$ cat config.mk
export PLATFORM = ihp-sg13g2
export DESIGN_NAME = reset_sequencer
export DESIGN_NICKNAME = d
export VERILOG_FILES = /design/src/rtl/reset_sequencer.sv
export SDC_FILE = /design/constraint.sdc
export NUM_CORES = 1
export LEC_CHECK = 0
export ABC_CLOCK_PERIOD_IN_PS = 1410
export BUFFER_PORTS_ARGS = -buffer_cell sg13g2_buf_2
export CORE_AREA = 18 18 81 84
export DETAILED_ROUTE_END_ITERATION = 8
export DIE_AREA = 0 0 99 102
export PLACE_DENSITY = 0.54
export SLEW_MARGIN = 20
export SYNTH_ARGS = -nofsm -noshare
export SYNTH_HDL_FRONTEND = slang
export SYNTH_SLANG_ARGS = --single-unit
export TNS_END_PERCENT = 1
$ cat constraint.sdc
create_clock -name clk_i -period 1.41 [get_ports clk_i]
set_input_delay 0.141 -clock clk_i [delete_from_list [all_inputs] [get_ports clk_i]]
set_output_delay 0.141 -clock clk_i [all_outputs]
set_load 0.05 [all_outputs]
$ cat src/rtl/reset_sequencer.sv
// Releases NUM_STAGES reset domains in order after a power-on stretch, with
// software-triggered re-sequencing and registered done/busy/ack status.
module reset_sequencer #(
  parameter int NUM_STAGES     = 4,
  parameter int STRETCH_CYCLES = 16,
  parameter int GAP_CYCLES     = 8
) (
  input  logic                  clk_i,
  input  logic                  arst_i,
  input  logic                  sw_rst_req_i,
  output logic [NUM_STAGES-1:0] stage_rst_o,
  output logic                  rst_done_o,
  output logic                  busy_o,
  output logic                  sw_rst_ack_o
);

  // state   | meaning
  // STRETCH | power-on stretch before stage 0 release
  // GAP     | waiting GAP_CYCLES before releasing stage r_idx
  // FINAL   | last stage released, done rises on the next edge
  // DONE    | all stages released, accepting software requests

  localparam int MAX_CYC = (STRETCH_CYCLES > GAP_CYCLES) ? STRETCH_CYCLES : GAP_CYCLES;
  localparam int CW      = (MAX_CYC > 1) ? $clog2(MAX_CYC) : 1;
  localparam int IW      = (NUM_STAGES > 1) ? $clog2(NUM_STAGES) : 1;

  localparam logic [CW-1:0] STRETCH_LAST = CW'(STRETCH_CYCLES - 1);
  localparam logic [CW-1:0] GAP_LAST     = CW'(GAP_CYCLES - 1);
  localparam logic [IW-1:0] LAST_IDX     = IW'(NUM_STAGES - 1);

  typedef enum logic [1:0] {
    ST_STRETCH = 2'd0,
    ST_GAP     = 2'd1,
    ST_FINAL   = 2'd2,
    ST_DONE    = 2'd3
  } state_t;

  state_t                r_state;
  logic [CW-1:0]         r_cnt;
  logic [IW-1:0]         r_idx;
  logic [NUM_STAGES-1:0] r_stage;
  logic                  r_done;
  logic                  r_busy;
  logic                  r_ack;

  state_t                w_state_nxt;
  logic [CW-1:0]         w_cnt_nxt;
  logic [IW-1:0]         w_idx_nxt;
  logic [NUM_STAGES-1:0] w_stage_nxt;
  logic                  w_done_nxt;
  logic                  w_ack_nxt;

  always_ff @(posedge clk_i or posedge arst_i) begin
    if (arst_i) begin
      r_state <= ST_STRETCH;
      r_cnt   <= '0;
      r_idx   <= '0;
      r_stage <= '1;
      r_done  <= 1'b0;
      r_busy  <= 1'b1;
      r_ack   <= 1'b0;
    end else begin
      r_state <= w_state_nxt;
      r_cnt   <= w_cnt_nxt;
      r_idx   <= w_idx_nxt;
      r_stage <= w_stage_nxt;
      r_done  <= w_done_nxt;
      r_busy  <= ~w_done_nxt;
      r_ack   <= w_ack_nxt;
    end
  end

  always_comb begin
    w_state_nxt = r_state;
    w_cnt_nxt   = r_cnt;
    w_idx_nxt   = r_idx;
    w_stage_nxt = r_stage;
    w_done_nxt  = r_done;
    w_ack_nxt   = 1'b0;
    unique case (r_state)
      ST_STRETCH: begin
        if (r_cnt == STRETCH_LAST) begin
          w_cnt_nxt      = '0;
          w_stage_nxt[0] = 1'b0;
          if (NUM_STAGES > 1) begin
            w_state_nxt = ST_GAP;
            w_idx_nxt   = IW'(1);
          end else begin
            w_state_nxt = ST_FINAL;
          end
        end else begin
          w_cnt_nxt = r_cnt + 1'b1;
        end
      end
      ST_GAP: begin
        if (r_cnt == GAP_LAST) begin
          w_cnt_nxt = '0;
          // Loop decode keeps the index select legal for any NUM_STAGES.
          for (int k = 0; k < NUM_STAGES; k++) begin
            if (IW'(k) == r_idx) w_stage_nxt[k] = 1'b0;
          end
          if (r_idx == LAST_IDX) w_state_nxt = ST_FINAL;
          else                   w_idx_nxt   = r_idx + 1'b1;
        end else begin
          w_cnt_nxt = r_cnt + 1'b1;
        end
      end
      ST_FINAL: begin
        w_done_nxt  = 1'b1;
        w_state_nxt = ST_DONE;
      end
      ST_DONE: begin
        if (sw_rst_req_i) begin
          w_stage_nxt = '1;
          w_done_nxt  = 1'b0;
          w_ack_nxt   = 1'b1;
          w_cnt_nxt   = '0;
          w_idx_nxt   = '0;
          w_state_nxt = ST_STRETCH;
        end
      end
      default: w_state_nxt = ST_STRETCH;
    endcase
  end

  assign stage_rst_o  = r_stage;
  assign rst_done_o   = r_done;
  assign busy_o       = r_busy;
  assign sw_rst_ack_o = r_ack;

endmodule
$ cat ihp-sg13g2_excerpts/config.mk
# Excerpt of ihp-sg13g2/config.mk
# A value set with ?= is a default, which the design's own settings replace.
export DONT_USE_CELLS += \
sg13g2_lgcp_1 \
sg13g2_sighold \
sg13g2_slgcp_1 \
sg13g2_dfrbp_2
export IO_PLACER_V ?= Metal2
export IO_PLACER_H ?= Metal3
export CORE_MARGIN ?= 17.5
export PLACE_DENSITY ?= 0.65
export MIN_ROUTING_LAYER    ?= Metal2
export MAX_ROUTING_LAYER    ?= Metal5
$ cat ihp-sg13g2_excerpts/tech.lef
# Excerpt of ihp-sg13g2/lef/sg13g2_tech.lef
LAYER Metal2
  TYPE ROUTING ;
  DIRECTION VERTICAL ;
  PITCH 0.48 ;
  WIDTH 0.20 ;
END Metal2
LAYER Metal3
  TYPE ROUTING ;
  DIRECTION HORIZONTAL ;
  PITCH 0.42 ;
  WIDTH 0.20 ;
END Metal3
LAYER Metal4
  TYPE ROUTING ;
  DIRECTION VERTICAL ;
  PITCH 0.48 ;
  WIDTH 0.20 ;
END Metal4
LAYER Metal5
  TYPE ROUTING ;
  DIRECTION HORIZONTAL ;
  PITCH 0.42 ;
  WIDTH 0.20 ;
END Metal5
# Excerpt of ihp-sg13g2/lef/sg13g2_stdcell.lef
SITE CoreSite
  CLASS CORE ;
  SIZE 0.48 BY 3.78 ;
END CoreSite
$ cat ihp-sg13g2_excerpts/setRC.tcl
# Excerpt of ihp-sg13g2/setRC.tcl
# kohm/um and pF/um, for estimates until the routed wires are extracted.
set_layer_rc -layer Metal2 -resistance 2.53519E-03 -capacitance 1.69121E-04
set_layer_rc -layer Metal3 -resistance 1.54329E-03 -capacitance 1.82832E-04
set_layer_rc -layer Metal4 -resistance 6.31424E-04 -capacitance 1.66454E-04
set_layer_rc -layer Metal5 -resistance 6.84051E-04 -capacitance 8.57431E-05
set_wire_rc -signal -resistance 2.07259E-03 -capacitance 1.73072E-04
set_wire_rc -clock -resistance 2.48603E-03 -capacitance 1.44812E-04
$ cat ihp-sg13g2_excerpts/cells.lib
/* Excerpt of the cell library that the flow read, with its values unchanged. Cells: for some kinds
   of gate, the type with the most instances after synthesis of run 1. Some cells of the worst setup
   path after synthesis of run 1 are included. Some of that path's arcs have their delay table, with
   only the index points near the path's slews and loads. Everything else is left out. */
/* ihp-sg13g2/lib/sg13g2_stdcell_typ_1p20V_25C.lib */
library (sg13g2_stdcell_typ_1p20V_25C) {
  delay_model : table_lookup;
  capacitive_load_unit (1,pf);
  leakage_power_unit : "1pW";
  time_unit : "1ns";
  voltage_unit : "1V";
  nom_temperature : 25;
  nom_voltage : 1.2;
  operating_conditions (sg13g2_stdcell_typ_1p20V_25C) {
    process : 1;
    temperature : 25;
    voltage : 1.2;
  }
  lu_table_template (TIMING_DELAY_7x7ds1) {
    variable_1 : input_net_transition;
    variable_2 : total_output_net_capacitance;
  }
  cell (sg13g2_a21oi_1) {
    area : 9.072;
    cell_leakage_power : 114.477;
    pin (Y) {
      direction : "output";
      function : "!((A1*A2)+B1)";
    }
    pin (A1) {
      direction : "input";
      capacitance : 0.00301392;
    }
    pin (A2) {
      direction : "input";
      capacitance : 0.00304949;
    }
    pin (B1) {
      direction : "input";
      capacitance : 0.00287829;
    }
  }
  cell (sg13g2_buf_4) {
    area : 14.5152;
    pin (X) {
      direction : "output";
      function : "A";
      timing () {
        related_pin : "A";
        timing_sense : positive_unate;
        timing_type : combinational;
        cell_fall (TIMING_DELAY_7x7ds1) {
          index_1 ("0.0186, 0.0966");
          index_2 ("0.001, 0.0936");
          values ( \
            "0.0624446, 0.126646", \
            "0.0998451, 0.165055" \
          );
        }
      }
    }
    pin (A) {
      direction : "input";
      capacitance : 0.00370215;
    }
  }
  cell (sg13g2_dfrbpq_1) {
    area : 48.9888;
    cell_leakage_power : 510.516;
    pin (Q) {
      direction : "output";
      function : "IQ";
      timing () {
        related_pin : "CLK";
        timing_sense : non_unate;
        timing_type : rising_edge;
        cell_rise (TIMING_DELAY_7x7ds1) {
          index_1 ("0.0186, 0.0966");
          index_2 ("0.001, 0.0234, 0.039");
          values ( \
            "0.156312, 0.221556, 0.264872", \
            "0.193883, 0.259702, 0.303134" \
          );
        }
      }
    }
    pin (CLK) {
      direction : "input";
      capacitance : 0.00276968;
    }
    pin (D) {
      direction : "input";
      capacitance : 0.00141962;
    }
    pin (RESET_B) {
      direction : "input";
      capacitance : 0.00508666;
    }
    ff (IQ,IQN) {
      clear : "RESET_B'";
      clocked_on : "CLK";
      next_state : "D";
    }
  }
  cell (sg13g2_inv_1) {
    area : 5.4432;
    cell_leakage_power : 63.0032;
    pin (Y) {
      direction : "output";
      function : "!(A)";
      timing () {
        related_pin : "A";
        timing_sense : negative_unate;
        timing_type : combinational;
        cell_rise (TIMING_DELAY_7x7ds1) {
          index_1 ("0.0186, 0.0966");
          index_2 ("0.001, 0.0234");
          values ( \
            "0.0205647, 0.0848969", \
            "0.0398334, 0.127379" \
          );
        }
      }
    }
    pin (A) {
      direction : "input";
      capacitance : 0.00286745;
    }
  }
  cell (sg13g2_nand3_1) {
    area : 9.072;
    pin (Y) {
      direction : "output";
      function : "!(A*B*C)";
      timing () {
        related_pin : "C";
        timing_sense : negative_unate;
        timing_type : combinational;
        cell_fall (TIMING_DELAY_7x7ds1) {
          index_1 ("0.0186, 0.0966, 0.174");
          index_2 ("0.001, 0.0234, 0.039");
          values ( \
            "0.0571511, 0.192513, 0.285443", \
            "0.0828929, 0.223763, 0.317191", \
            "0.099889, 0.250183, 0.344842" \
          );
        }
      }
    }
    pin (A) {
      direction : "input";
      capacitance : 0.00287977;
    }
    pin (B) {
      direction : "input";
      capacitance : 0.00300949;
    }
    pin (C) {
      direction : "input";
      capacitance : 0.00297917;
    }
  }
  cell (sg13g2_nor4_2) {
    area : 21.7728;
    pin (Y) {
      direction : "output";
      function : "!(A+B+C+D)";
      timing () {
        related_pin : "C";
        timing_sense : negative_unate;
        timing_type : combinational;
        cell_rise (TIMING_DELAY_7x7ds1) {
          index_1 ("0.0186, 0.0966");
          index_2 ("0.001, 0.0468");
          values ( \
            "0.0914896, 0.366506", \
            "0.115165, 0.392629" \
          );
        }
      }
    }
    pin (A) {
      direction : "input";
      capacitance : 0.00575888;
    }
    pin (B) {
      direction : "input";
      capacitance : 0.00571716;
    }
    pin (C) {
      direction : "input";
      capacitance : 0.00567206;
    }
    pin (D) {
      direction : "input";
      capacitance : 0.00553397;
    }
  }
  cell (sg13g2_o21ai_1) {
    area : 9.072;
    cell_leakage_power : 126.64;
    pin (Y) {
      direction : "output";
      function : "!((A1+A2)*B1)";
      timing () {
        related_pin : "A2";
        timing_sense : negative_unate;
        timing_type : combinational;
        cell_fall (TIMING_DELAY_7x7ds1) {
          index_1 ("0.0186, 0.0966, 0.174");
          index_2 ("0.001, 0.0234");
          values ( \
            "0.0393224, 0.133673", \
            "0.0625656, 0.168741", \
            "0.0752713, 0.197652" \
          );
        }
      }
    }
    pin (A1) {
      direction : "input";
      capacitance : 0.00337155;
    }
    pin (A2) {
      direction : "input";
      capacitance : 0.0033406;
    }
    pin (B1) {
      direction : "input";
      capacitance : 0.00320963;
    }
  }
}
### The excerpt's cells in the synthesized netlist of run 1

Instances and area
* dfrbpq_1: count 15, area of all instances 734.8 µm²
* inv_1: count 14, area of all instances 76.2 µm²
* o21ai_1: count 13, area of all instances 117.9 µm²
* a21oi_1: count 7, area of all instances 63.5 µm²
* nand3_1: count 4, area of all instances 36.3 µm²
* nor4_2: count 1, area of all instances 21.8 µm²
* buf_4: count 1, area of all instances 14.5 µm²
* other types (16): count 29, area of all instances 284.8 µm²
* all cells: count 84, area of all instances 1349.9 µm²

### Worst setup path after synthesis of run 1, arc by arc

OpenSTA, ideal clock, no wires.

* path kind: register -> register
* clock arrival at the launching flip-flop: 0.0000 ns

Arc by arc
* dfrbpq_1: pins CLK->Q, edge in and out rise->rise, input transition 0.0000 ns, fanout 5, output load 0.0150 pF, cell delay 0.1880 ns
* nand3_1: pins C->Y, edge in and out rise->fall, input transition 0.0709 ns, fanout 1, output load 0.0036 pF, cell delay 0.0902 ns
* buf_4: pins A->X, edge in and out fall->fall, input transition 0.0633 ns, fanout 8, output load 0.0275 pF, cell delay 0.1024 ns
* nor4_2: pins C->Y, edge in and out fall->rise, input transition 0.0370 ns, fanout 3, output load 0.0089 pF, cell delay 0.1445 ns
* o21ai_1: pins A2->Y, edge in and out rise->fall, input transition 0.1420 ns, fanout 1, output load 0.0028 pF, cell delay 0.0794 ns
* inv_1: pins A->Y, edge in and out fall->rise, input transition 0.0430 ns, fanout 1, output load 0.0014 pF, cell delay 0.0279 ns

* arrival time: 0.6325 ns
* required time: 1.2945 ns
* setup slack: 0.6620 ns

==> summary.txt, run 1 <==
Clocking
  – CTS root buf: buf_2
  – CTS Buffer Depth: 2
  – Total CTS buffers: 5
  – Clock Latency Late Sink: approximately 0.18 ns
  – CTS Hold Bufs: 0
  – Clock Sinks: 15
  – Post-CTS Setup Bufs: 0
  – Clock slew at reported path FFs: ~0.05 ns
  – CTS tree: done
  – # resized after CTS: 0
  – Htree depth: 2

GRT
  – Global Route Usage Sum: 3.46%
  – Global-route wire length before repair: about 3600 µm
  – Largest net degree at the start of global routing: 9
  – Number of global-route vias before repair: approximately 640
  – Total congestion overflow: 0
  – Initial antenna violation count: 0

Placement
  – PortBufs: 9
  – Placed Instance Area: approximately 1400 µm²
  – Placer congestion estimate: between 0.4 and 0.5
  – Placed cell count: between 90 and 100
  – DPL Wire Length: around 1500 µm

Pwr
  – Sw power: 563 µW
  – Cell internal pwr: roughly 1100 µW
  – Overall Power: about 1700 µW
  – Peak supply drop: 3.57 mV
  – P per Cell Area: around 1100 nW/µm²
  – Static leakage power: around 0.16 µW
  – Clk pwr share: between 10% and 20%
  – Net Sw Frac: approximately a third
  – Sequential power share: between 50% and 60%
  – Combinational share of power: 34.2%

Setup path
  – CP max stage cell: nand3_1
  – Crit path capture type: register
  – Worst setup startpoint: r_cnt[0]$_DFFE_PP0P_
  – CP startpoint kind: register
  – CP cell instances: nand3_1, nor4_2, o21ai_1, inv_1
  – Worst r2r path cells: 4
  – CP Max Fanout: 8
  – Worst EP required: between 1 and 1.5 ns
  – Max incr delay on CP: 0.31 ns
  – Internal reg-to-reg setup slack: about 0.39 ns
  – RR Endpoint: stage_rst_o[3]$_DFFE_PP1P_
  – CP endpoint: stage_rst_o[3]$_DFFE_PP1P_
  – RR Startpoint: r_cnt[0]$_DFFE_PP0P_
  – Critical setup path kind: register to register
  – WP data arrival: 1.09 ns

Synth
  – Area contributors post-synth: dfrbpq_1 (54%), o21ai_1 (8.7%), inv_1 (5.6%), a21oi_1 (4.7%), nor2_1 (3.8%)
  – Yosys reg bits: 15
  – Sequential element share of the synthesized area: ~54%
  – Syn avg cell area: about 16 µm²
  – Count leader, synth: dfrbpq_1
  – Cell taking the most area after synthesis: dfrbpq_1
  – Commonest cells post-synth: dfrbpq_1 (15), inv_1 (14), o21ai_1 (13), a21oi_1 (7), nor2_1 (7)
  – Post-Synthesis Net Count: just under 90
  – Synth warn: 1
  – Main synth FF type: dfrbpq_1
  – Yosys top cell area share: a little over half
  – Distinct cells, synth: 23
  – Mapped Area: 1350 µm²
  – Mapped Cells: 84

Timing
  – Final Hold Viols: 0
  – Final setup viols: 0
  – Max-fanout violation count: 0
  – Final TNS setup: 0 ns
  – Relative slew slack: just under 90%
  – Least-Margin Pin Slew: ~0.33 ns
  – Period minus WS final: 1.02 ns
  – Final hold slack: 0.226 ns
  – Final Skew: 0.00445 ns
  – RSZ-0062 raised after global routing: false
  – Period utilization: between 70% and 80%
  – Highest Clock Rate: roughly 980 MHz
  – Fin. max-slew vios: 0

Route
  – Total Wirelength: approximately 2100 µm
  – Vias/cell: between 5 and 6
  – # DRC: 0
  – 1st-iter DRT viols: 52
  – Post-DRT Antenna Nets: 0
  – DRT Pass-1 Iters: 3
  – Vias: approximately 600
  – DR WL/cell: approximately 21 µm

Floorplan
  – Site Rows: 17
  – Top-Level Pins: 10
  – Initial Util: between 30 and 40%
  – Die W: 99 µm
  – Tap cells: 0
  – Core area: 4010 µm²
  – Die ar.: about 10000 µm²
  – Die span in y: between 100 and 150 µm

Run
  – Max-cap violations: 0

Finish
  – Layout Nets: 104
  – Design area: around 1500 µm²
  – Antenna diodes: 0
  – Cell Count, Final, Fillers Out: 100
  – Storage element area: 735 µm²
  – Proportion of layout cells with a drive suffix above 1: between 10% and 20%
  – Fill count: approximately 270
  – Multi-input gate area: just under 500 µm²
  – P&R area growth vs syn: 8.74%

Min path
  – Hold WC Path Type: input pin to register

Outcome
  – Status: finished, final reports clean
-- kinds of logic (layout without fill, tap and decap cells) --
kind of cell           after synthesis  in the layout  share of synthesized area, %
and+or+nand+nor                     29             29                          20.3
AOI/OAI and AO/OA                   23             23                          16.1
buffers and inverters               17             33                          9.14
DFF                                 15             15                          54.4
-- critical path, delay by kind of cell, from the launching register on --
family | cells | cell delay, ns
AOI/OAI and AO/OA | 1 | 0.10
buffers and inverters | 1 | 0.03
DFF | 1 | 0.22
and+or+nand+nor | 2 | 0.55
-- power groups by stage --
stage | Combinational, µW | Sequential (µW) | Clock (µW)
global route | 641 | 947 | 196
finish | 569 | 926 | 168
CTS | 577 | 927 | 176
global placement | 571 | 933 | 0
detailed placement | 575 | 934 | 0
floorplan | 445 | 936 | 0
-- cell usage in the layout (no fill, tap or decap), types with 2 or more instances in the layout --
cell	count
a21o_1	2
a21oi_1	7
buf_1	2
buf_2	16
dfrbpq_1	15
inv_1	15
nand2_1	2
nand2b_1	3
nand3_1	4
nor2_1	7
nor3_1	4
o21ai_1	13
-- routing by layer --
metal	routed length (µm)	up-vias	GRT usage [%]
Metal5	0	-	0
Metal4	32	0	0
Metal3	1010	6	5.69
Metal2	1070	267	8.42
Metal1	-	324	-
-- layout make-up --
class / count / share of cell area [%]
clock buffer: 5 / 3.09
clock inverter: 1 / 0.371
inverter: 14 / 5.19
multi-input combinational: 52 / 33.5
sequential: 15 / 50.1
timing repair buffer: 13 / 7.79
-- metrics by stage --
step	worst slack [ns]	utilization, %
2_1_floorplan	0.662	-
3_3_place_gp	0.444	35.3
3_5_place_dp	0.430	35.3
4_1_cts	0.408	36.6
5_1_grt	0.247	36.6
6_report	0.389	36.6
-- worst min path at each step --
stage	slack, ns	depth (start not counted)	endpoint	start
2_1_floorplan	0.28	2	r_cnt[2]$_DFFE_PP0P_	r_cnt[2]$_DFFE_PP0P_
3_3_place_gp	0.29	2	stage_rst_o[0]$_DFFE_PP1P_	stage_rst_o[0]$_DFFE_PP1P_
3_5_place_dp	0.30	2	stage_rst_o[0]$_DFFE_PP1P_	stage_rst_o[0]$_DFFE_PP1P_
4_1_cts	0.22	4	busy_o$_DFF_PP1_	sw_rst_req_i
5_1_grt	0.23	4	r_cnt[3]$_DFFE_PP0P_	sw_rst_req_i
6_report	0.23	4	busy_o$_DFF_PP1_	sw_rst_req_i
-- sequential cells by signal, summed over array words and instances (netlist names) --
signal	cells
r_state	2
rst_done_o	1
r_idx	2
sw_rst_ack_o	1
busy_o	1
stage_rst_o	4
r_cnt	4
Power figures use the tool's default switching activity.
==> inputs of run 2 (changes only) <==
--- a/config.mk
+++ b/config.mk
@@ -5,12 +5,13 @@
 export SDC_FILE = /design/constraint.sdc
 export NUM_CORES = 1
 export LEC_CHECK = 0
-export ABC_CLOCK_PERIOD_IN_PS = 1410
+export ABC_AREA = 1
+export ABC_CLOCK_PERIOD_IN_PS = 900
 export BUFFER_PORTS_ARGS = -buffer_cell sg13g2_buf_2
 export CORE_AREA = 18 18 81 84
 export DETAILED_ROUTE_END_ITERATION = 8
 export DIE_AREA = 0 0 99 102
-export PLACE_DENSITY = 0.54
+export PLACE_DENSITY = 0.56
 export SLEW_MARGIN = 20
 export SYNTH_ARGS = -nofsm -noshare
 export SYNTH_HDL_FRONTEND = slang
==> constraint.sdc (replaced) <==
create_clock -name clk_i -period 0.9 [get_ports clk_i]
set_input_delay 0.09 -clock clk_i [delete_from_list [all_inputs] [get_ports clk_i]]
set_output_delay 0.09 -clock clk_i [all_outputs]
set_load 0.05 [all_outputs]
==> run 2 against run 1 <==
The run now ends with setup timing unresolved. Clock-buffer cell count unchanged. Critical path depth increased by 5. Worst setup slack lost 0.41 ns. First-iteration DRC count is 13% higher. Register-to-register slack worse by 0.41 ns. Sequential power grew 54%. Combinational power grew 100%. Design area increased by 12%. Routed wire length rose by 11%. Power is 71% higher. Sequential share of layout area shrank 4.9 points. Die area unchanged.
==> summary.txt, run 2 <==
Setup path
  – Worst r2r path cells: 9 (+5)
  – CP startpoint kind: register
  – Worst EP required: 0.97 ns (-0.51 ns)
  – Crit path capture type: register
  – Crit path top cell by count: buf_1
  – Critical path buffer and inverter count: 6 (+5)
  – Top cell family by delay on the critical path: buffers and inverters
  – Critical setup path kind: register to register
  – CP Max Fanout: 3 (-5)
  – Max incr delay on CP: 0.20 ns (-0.11 ns)
  – RR Endpoint: r_cnt[1]$_DFFE_PP0P_
  – CP max stage cell: dfrbpq_2
  – CP cell instances: nand2_2, buf_1, buf_1, buf_1, buf_1, buf_1, inv_2, nor3_1, a21o_1
  – WP data arrival: 0.99 ns (-0.10 ns)
  – RR Startpoint: r_cnt[1]$_DFFE_PP0P_
  – Internal reg-to-reg setup slack: -0.02 ns (-0.41 ns)

Finish
  – Layout Nets: 127 (+22%)
  – Antenna diodes: 0 (unchanged)
  – Commonest non-fill, non-tap cell in the layout: buf_1
  – Proportion of layout cells with a drive suffix above 1: 26.8% (+8.8 points)
  – Fill count: 253 (-4.9%)
  – P&R area growth vs syn: 21.0%
  – Most frequent cells in the layout: buf_1 (18), buf_2 (15), inv_1 (14)

Synth
  – Yosys reg bits: 15 (unchanged)
  – Area contributors post-synth: dfrbpq_1 (54%), nand2_1 (7.0%), inv_1 (5.6%), nand2_2 (4.8%), o21ai_1 (4.7%)
  – Count leader, synth: dfrbpq_1
  – Sequential element share of the synthesized area: 54.1% (-0.29 points)
  – Distinct cells, synth: 19 (-17%)
  – Cell taking the most area after synthesis: dfrbpq_1
  – Mapped Area: 1360 µm² (+0.54%)
  – Synth warn: 1 (unchanged)
  – Post-Synthesis Net Count: 92 (+5.7%)
  – Syn avg cell area: 15.2 µm² (-5.1%)
  – Mapped Cells: 89 (+6.0%)
  – Main synth FF type: dfrbpq_1
  – Commonest cells post-synth: dfrbpq_1 (15), inv_1 (14), nand2_1 (13), nor2_1 (7), o21ai_1 (7)
  – Yosys top cell area share: 54.1% (-0.29 points)

Timing
  – Least-Margin Pin Slew: 0.222 ns (-0.111 ns)
  – Period utilization: 102% (+30 points)
  – Relative slew slack: 91.1% (+4.4 points)
  – Final setup viols: 1 (+1)
  – Final Skew: 0.00825 ns (+0.00379 ns)
  – Final Hold Viols: 0 (unchanged)
  – Fin. max-slew vios: 0 (unchanged)
  – Period minus WS final: 0.917 ns (-0.103 ns)
  – Final setup margin: -0.0172 ns (-0.407 ns)
  – Final hold slack: 0.199 ns (-0.0274 ns)
  – Final TNS setup: -0.0172 ns (-0.0172 ns)
  – RSZ-0062 raised after global routing: true
  – Max-fanout violation count: 0 (unchanged)
  – Highest Clock Rate: 1090 MHz (+11%)

Clocking
  – CTS tree: done
  – Htree depth: 2 (unchanged)
  – Clock Sinks: 15 (unchanged)
  – Clock Latency Late Sink: 0.19 ns (about the same)
  – Clock slew at reported path FFs: 0.05 ns (about the same)
  – CTS root buf: buf_2
  – Total CTS buffers: 5 (unchanged)
  – CTS Buffer Depth: 2 (unchanged)

Run
  – Max-cap violations: 0 (unchanged)

Pwr
  – Peak supply drop: 8.49 mV (+140%)
  – Net Sw Frac: 34.4% (+0.53 points)
  – Combinational share of power: 40.6% (+6.4 points)
  – Sw power: 980 µW (+74%)
  – Sequential power share: 50.1% (-5.6 points)
  – P per Cell Area: 1740 nW/µm² (+53%)
  – Clk pwr share: 9.3% (-0.8 points)
  – Static leakage power: 0.156 µW (-4.3%)
  – Cell internal pwr: 1870 µW (+70%)

Floorplan
  – Die span in y: 102 µm (unchanged)
  – Top-Level Pins: 10 (unchanged)
  – Initial Util: 33.8% (+0.18 points)
  – Die ar.: 10100 µm² (unchanged)
  – Core area: 4010 µm² (unchanged)
  – Tap cells: 0 (unchanged)
  – Die W: 99 µm (unchanged)
  – Site Rows: 17 (unchanged)

GRT
  – Number of global-route vias before repair: 631 (-1.3%)
  – Initial antenna violation count: 0 (unchanged)
  – Largest net degree at the start of global routing: 9 (unchanged)
  – Global-route wire length before repair: 3750 µm (+3.2%)
  – Total congestion overflow: 0 (unchanged)
  – Global Route Usage Sum: 3.53% (+0.063 points)

Outcome
  – Status: complete, but fails checks
  – Failing checks: setup timing

Route
  – Vias/cell: 5.57 (-6.7%)
  – Total Wirelength: 2340 µm (+11%)
  – DR WL/cell: 19.0 µm (-10%)
  – DRT Pass-1 Iters: 4 (+1)
  – 1st-iter DRT viols: 59 (+13%)
  – Metal2 Wirelength: 1310 µm (+22%)
  – # DRC: 0 (unchanged)
  – Vias: 685 (+15%)
  – Post-DRT Antenna Nets: 0 (unchanged)
  – Metal4 wire len: 89 µm (+180%)
  – Metal3 Wirelength: 933 µm (-7.7%)

Placement
  – PortBufs: 9 (unchanged)
  – Placer congestion estimate: 0.451 (-5.8%)
  – DPL Wire Length: 1730 µm (+11%)

Min path
  – Hold path start: sw_rst_req_i
  – Hold WC Path Type: input pin to register
  – Hold Crit Endpoint: r_cnt[1]$_DFFE_PP0P_
  – Hold Path Depth: 3 (-1)
==> run 2: cell types whose count changed after synthesis, sizes merged, moves of 2 or more <==
cell   delta
nor2b     +2
o21ai     -6
a21oi     -3
nor4      -2
buf       -3
nand2    +17
==> run 2: layout make-up <==
type / instances / area, µm² / area share [%]
sequential: 15 / 742 / 45.2
clock buffer: 5 / 45.4 / 2.76
multi-input combinational: 59 / 539 / 32.8
clock inverter: 1 / 5.44 / 0.331
timing repair buffer: 28 / 221 / 13.5
inverter: 15 / 88.9 / 5.41
==> run 2: stage by stage <==
| step | instances | total power, µW | instance area, µm² | util [%] | setup slack [ns] |
|---|---|---|---|---|---|
| floorplan | 89 | 2190 | 1360 | - | 0.0918 |
| global placement | 107 | 2450 | 1510 | 37.6 | 0.00849 |
| detailed placement | 107 | 2470 | 1510 | 37.6 | 0.00222 |
| CTS | 113 | 2760 | 1560 | 39.0 | 0.000869 |
| global route | 123 | 3030 | 1640 | 41.0 | -0.0665 |
| finish | 123 | 2850 | 1640 | 41.0 | -0.0172 |
==> run 2: power groups by stage <==
stage          logic (µW)  clock network [µW]  registers, µW
3_5_place_dp         1040                   0           1430
4_1_cts              1060                 280           1420
6_report             1160                 265           1430
5_1_grt              1270                 306           1450
2_1_floorplan         739                   0           1450
3_3_place_gp         1030                   0           1430
==> run 2: repair_timing <==
action | in CTS | in global routing
setup buffers | 0 | 10
pin swaps | 0 | 4
setup endpoints to repair | 3 | 10
gates resized for setup | 2 | 4
hold buffers | 0 | 0
==> run 2: cells by family after synthesis <==
family	synth area share (%)
DFF	54.1
buffers and inverters	6.42
AOI/OAI and AO/OA	9.63
and+or+nand+nor	29.8
==> run 2: worst max path at each step <==
| stage | startpoint | to | cells after the start |
|---|---|---|---|
| after detailed placement | r_state[0]$_DFFE_PP0P_ | stage_rst_o[0]$_DFFE_PP1P_ | 6 |
| after global routing | r_cnt[1]$_DFFE_PP0P_ | stage_rst_o[3]$_DFFE_PP1P_ | 7 |
| after CTS | r_state[0]$_DFFE_PP0P_ | stage_rst_o[3]$_DFFE_PP1P_ | 6 |
| after global placement | r_state[0]$_DFFE_PP0P_ | stage_rst_o[0]$_DFFE_PP1P_ | 6 |
| final | r_cnt[1]$_DFFE_PP0P_ | r_cnt[1]$_DFFE_PP0P_ | 9 |
| after floorplan | r_cnt[0]$_DFFE_PP0P_ | stage_rst_o[1]$_DFFE_PP1P_ | 7 |
==> run 2: layer usage <==
layer / vias to the layer above / global-route usage [%] / share of wire, %
Metal1: 362 / - / -
Metal3: 32 / 5.20 / 40
Metal2: 287 / 9.31 / 56
Metal5: - / 0 / 0.51
Metal4: 4 / 0 / 3.8
==> run 2: worst reg2reg max path, stage by stage, from the launching register on <==
cell,delay [ns]
dfrbpq_2,0.20
nand2_2,0.05
buf_1,0.07
buf_1,0.07
buf_1,0.07
buf_1,0.07
buf_1,0.07
inv_2,0.03
nor3_1,0.08
a21o_1,0.09
==> inputs of run 3 (changes only) <==
--- a/config.mk
+++ b/config.mk
@@ -9,6 +9,7 @@
 export ABC_CLOCK_PERIOD_IN_PS = 900
 export BUFFER_PORTS_ARGS = -buffer_cell sg13g2_buf_2
 export CORE_AREA = 18 18 81 84
+export CTS_BUF_LIST = sg13g2_buf_8
 export DETAILED_ROUTE_END_ITERATION = 8
 export DIE_AREA = 0 0 99 102
 export PLACE_DENSITY = 0.56
==> run 3 against run 2 <==
The run still ends with setup timing unresolved. Combinational power grew 6%. Routed wire length grew 2.6%. Via count shrank 0.88%. Power grew 15%. Maximum frequency grew 1.5%. Final cell count grew 1.6%. Critical path type unchanged. Largest power group unchanged.
==> summary.txt, run 3 (synthesis gave the netlist of run 2 again) <==
Floorplan
  – Core area: 4010 µm² (unchanged)
  – Die ar.: 10100 µm² (unchanged)
  – Die span in y: 102 µm (unchanged)
  – Die W: 99 µm (unchanged)
  – Initial Util: 33.8% (unchanged)
  – Tap cells: 0 (unchanged)
  – Top-Level Pins: 10 (unchanged)
  – Site Rows: 17 (unchanged)

Timing
  – Relative slew slack: 91.1% (-0.095 points)
  – Highest Clock Rate: 1110 MHz (+1.5%)
  – Final setup viols: 1 (unchanged)
  – Least-Margin Pin Slew: 0.224 ns (+0.00237 ns)
  – Period utilization: 100% (-1.6 points)
  – RSZ-0062 raised after global routing: true
  – Period minus WS final: 0.903 ns (-0.0140 ns)
  – Final setup margin: -0.00321 ns (+0.0140 ns)
  – Max-fanout violation count: 0 (unchanged)
  – Final Hold Viols: 0 (unchanged)
  – Final Skew: 0.00360 ns (-0.00465 ns)
  – Fin. max-slew vios: 0 (unchanged)
  – Final hold slack: 0.251 ns (+0.0519 ns)

Finish
  – Most frequent cells in the layout: buf_1 (19), inv_1 (14), nand2_1 (12)
  – Design area: 1750 µm² (+6.5%)
  – P&R area growth vs syn: 28.9%
  – Proportion of layout cells with a drive suffix above 1: 28.0% (+1.2 points)
  – Commonest non-fill, non-tap cell in the layout: buf_1
  – Antenna diodes: 0 (unchanged)
  – Layout Nets: 129 (+1.6%)

Setup path
  – CP Max Fanout: 3 (unchanged)
  – Worst r2r path cells: 9 (unchanged)
  – WP data arrival: 0.92 ns (-0.07 ns)
  – CP startpoint kind: register
  – Worst EP required: 0.92 ns (-0.05 ns)
  – Critical setup path kind: register to register
  – Crit path capture type: register

Run
  – Max-cap violations: 0 (unchanged)

GRT
  – Initial antenna violation count: 0 (unchanged)
  – Total congestion overflow: 0 (unchanged)
  – Number of global-route vias before repair: 634 (+0.48%)
  – Global-route wire length before repair: 3750 µm (unchanged)
  – Global Route Usage Sum: 3.50% (-0.021 points)
  – Largest net degree at the start of global routing: 9 (unchanged)

Clocking
  – CTS tree: done
  – CTS Hold Bufs: 0 (unchanged)
  – CTS Buffer Depth: 2 (unchanged)
  – CTS root buf: buf_8
  – Htree depth: 2 (unchanged)
  – Clock Latency Late Sink: 0.14 ns (-0.05 ns)
  – Clock Sinks: 15 (unchanged)
  – Clock slew at reported path FFs: 0.02 ns (-0.03 ns)
  – Total CTS buffers: 5 (unchanged)

Outcome
  – Status: complete, but fails checks
  – Failing checks: setup timing

Placement
  – Placed Instance Area: 1510 µm² (unchanged)
  – DPL Wire Length: 1730 µm (unchanged)
  – PortBufs: 9 (unchanged)
  – Placer congestion estimate: 0.451 (unchanged)

Pwr
  – Combinational share of power: 37.6% (-3.0 points)
  – Sw power: 1050 µW (+7.1%)
  – Clk pwr share: 18.5% (+9.2 points)
  – P per Cell Area: 1870 nW/µm² (+7.8%)
  – Overall Power: 3270 µW (+15%)
  – Net Sw Frac: 32.1% (-2.3 points)
  – Static leakage power: 0.154 µW (-1.6%)
  – Peak supply drop: 11.3 mV (+33%)
  – Cell internal pwr: 2220 µW (+19%)
  – Sequential power share: 44.0% (-6.1 points)

Min path
  – Hold WC Path Type: input pin to register
  – Hold Path Depth: 3 (unchanged)

Route
  – 1st-iter DRT viols: 50 (-15%)
  – Vias/cell: 5.43 (-2.5%)
  – Total Wirelength: 2410 µm (+2.6%)
  – DR WL/cell: 19.2 µm (+1.0%)
  – DRT Pass-1 Iters: 4 (unchanged)
  – Vias: 679 (-0.88%)
  – # DRC: 0 (unchanged)
  – Post-DRT Antenna Nets: 0 (unchanged)
==> run 3: cell count changes in the layout (fill, tap and decap cells not counted) <==
cell,before,now
buf_8,0,6
nand2_2,6,7
buf_1,18,19
buf_2,15,10
nand2_1,13,12
==> run 3: final cells by class <==
cell class / instances / area (µm²)
Fill cell: 244 / 2260
Sequential cell: 15 / 742
Multi-Input combinational cell: 59 / 543
Timing Repair Buffer: 30 / 252
Clock buffer: 5 / 118
Inverter: 15 / 88.9
Clock inverter: 1 / 5.44
==> run 3: worst max-delay path, cell delays in order, from the launching register on <==
cell and delay, ns:
dfrbpq_2 0.18, nand2_2 0.05, buf_1 0.07, buf_1 0.07, buf_1 0.07, buf_1 0.07
buf_1 0.07, inv_2 0.03, nor3_1 0.08, a21o_1 0.09
==> run 3: repair_timing <==
item | CTS | global route
pin swaps | 0 | 6
setup buffers | 0 | 12
resized for setup | 1 | 6
endpoints found under the setup margin | 1 | 9
==> run 3: final timing paths <==
| check | startpoint | endpoint | slack, ns |
|---|---|---|---|
| setup / recovery | r_cnt[1]$_DFFE_PP0P_ | r_cnt[1]$_DFFE_PP0P_ | -0.003 |
| hold / removal | sw_rst_req_i | r_cnt[1]$_DFFE_PP0P_ | 0.25 |
| setup reg to reg | r_cnt[1]$_DFFE_PP0P_ | r_cnt[1]$_DFFE_PP0P_ | -0.003 |
| hold reg to reg | stage_rst_o[0]$_DFFE_PP1P_ | stage_rst_o[0]$_DFFE_PP1P_ | 0.28 |
| max in group asynchronous | arst_i | stage_rst_o[2]$_DFFE_PP1P_ | 0.46 |
| min in group asynchronous | arst_i | r_cnt[0]$_DFFE_PP0P_ | 0.41 |
==> run 3: power by group through the flow <==
stage          Sequential (µW)  Clock (µW)  Combinational, µW
2_1_floorplan             1450           0                739
3_3_place_gp              1430           0               1030
3_5_place_dp              1430           0               1040
4_1_cts                   1420         617               1060
5_1_grt                   1460         651               1340
6_report                  1440         604               1230
==> run 3: metrics by stage <==
stage | utilization [%] | cells | TNS (ns) | setup slack (ns)
3_5_place_dp | 37.6 | 107 | 0 | 0.00222
2_1_floorplan | - | 89 | 0 | 0.0918
3_3_place_gp | 37.6 | 107 | 0 | 0.00849
5_1_grt | 43.6 | 125 | -0.502 | -0.0878
6_report | 43.6 | 125 | -0.00321 | -0.00321
4_1_cts | 40.7 | 113 | 0 | 0.00384
==> run 3: routing by layer <==
metal | part of all wire (%) | global-route usage, % | wire (µm) | vias up
Metal3 | 42 | 5.46 | 1000 | 12
Metal1 | - | - | - | 364
Metal5 | 0 | 0 | 0 | -
Metal4 | 1.7 | 0 | 41 | 0
Metal2 | 57 | 8.89 | 1360 | 303
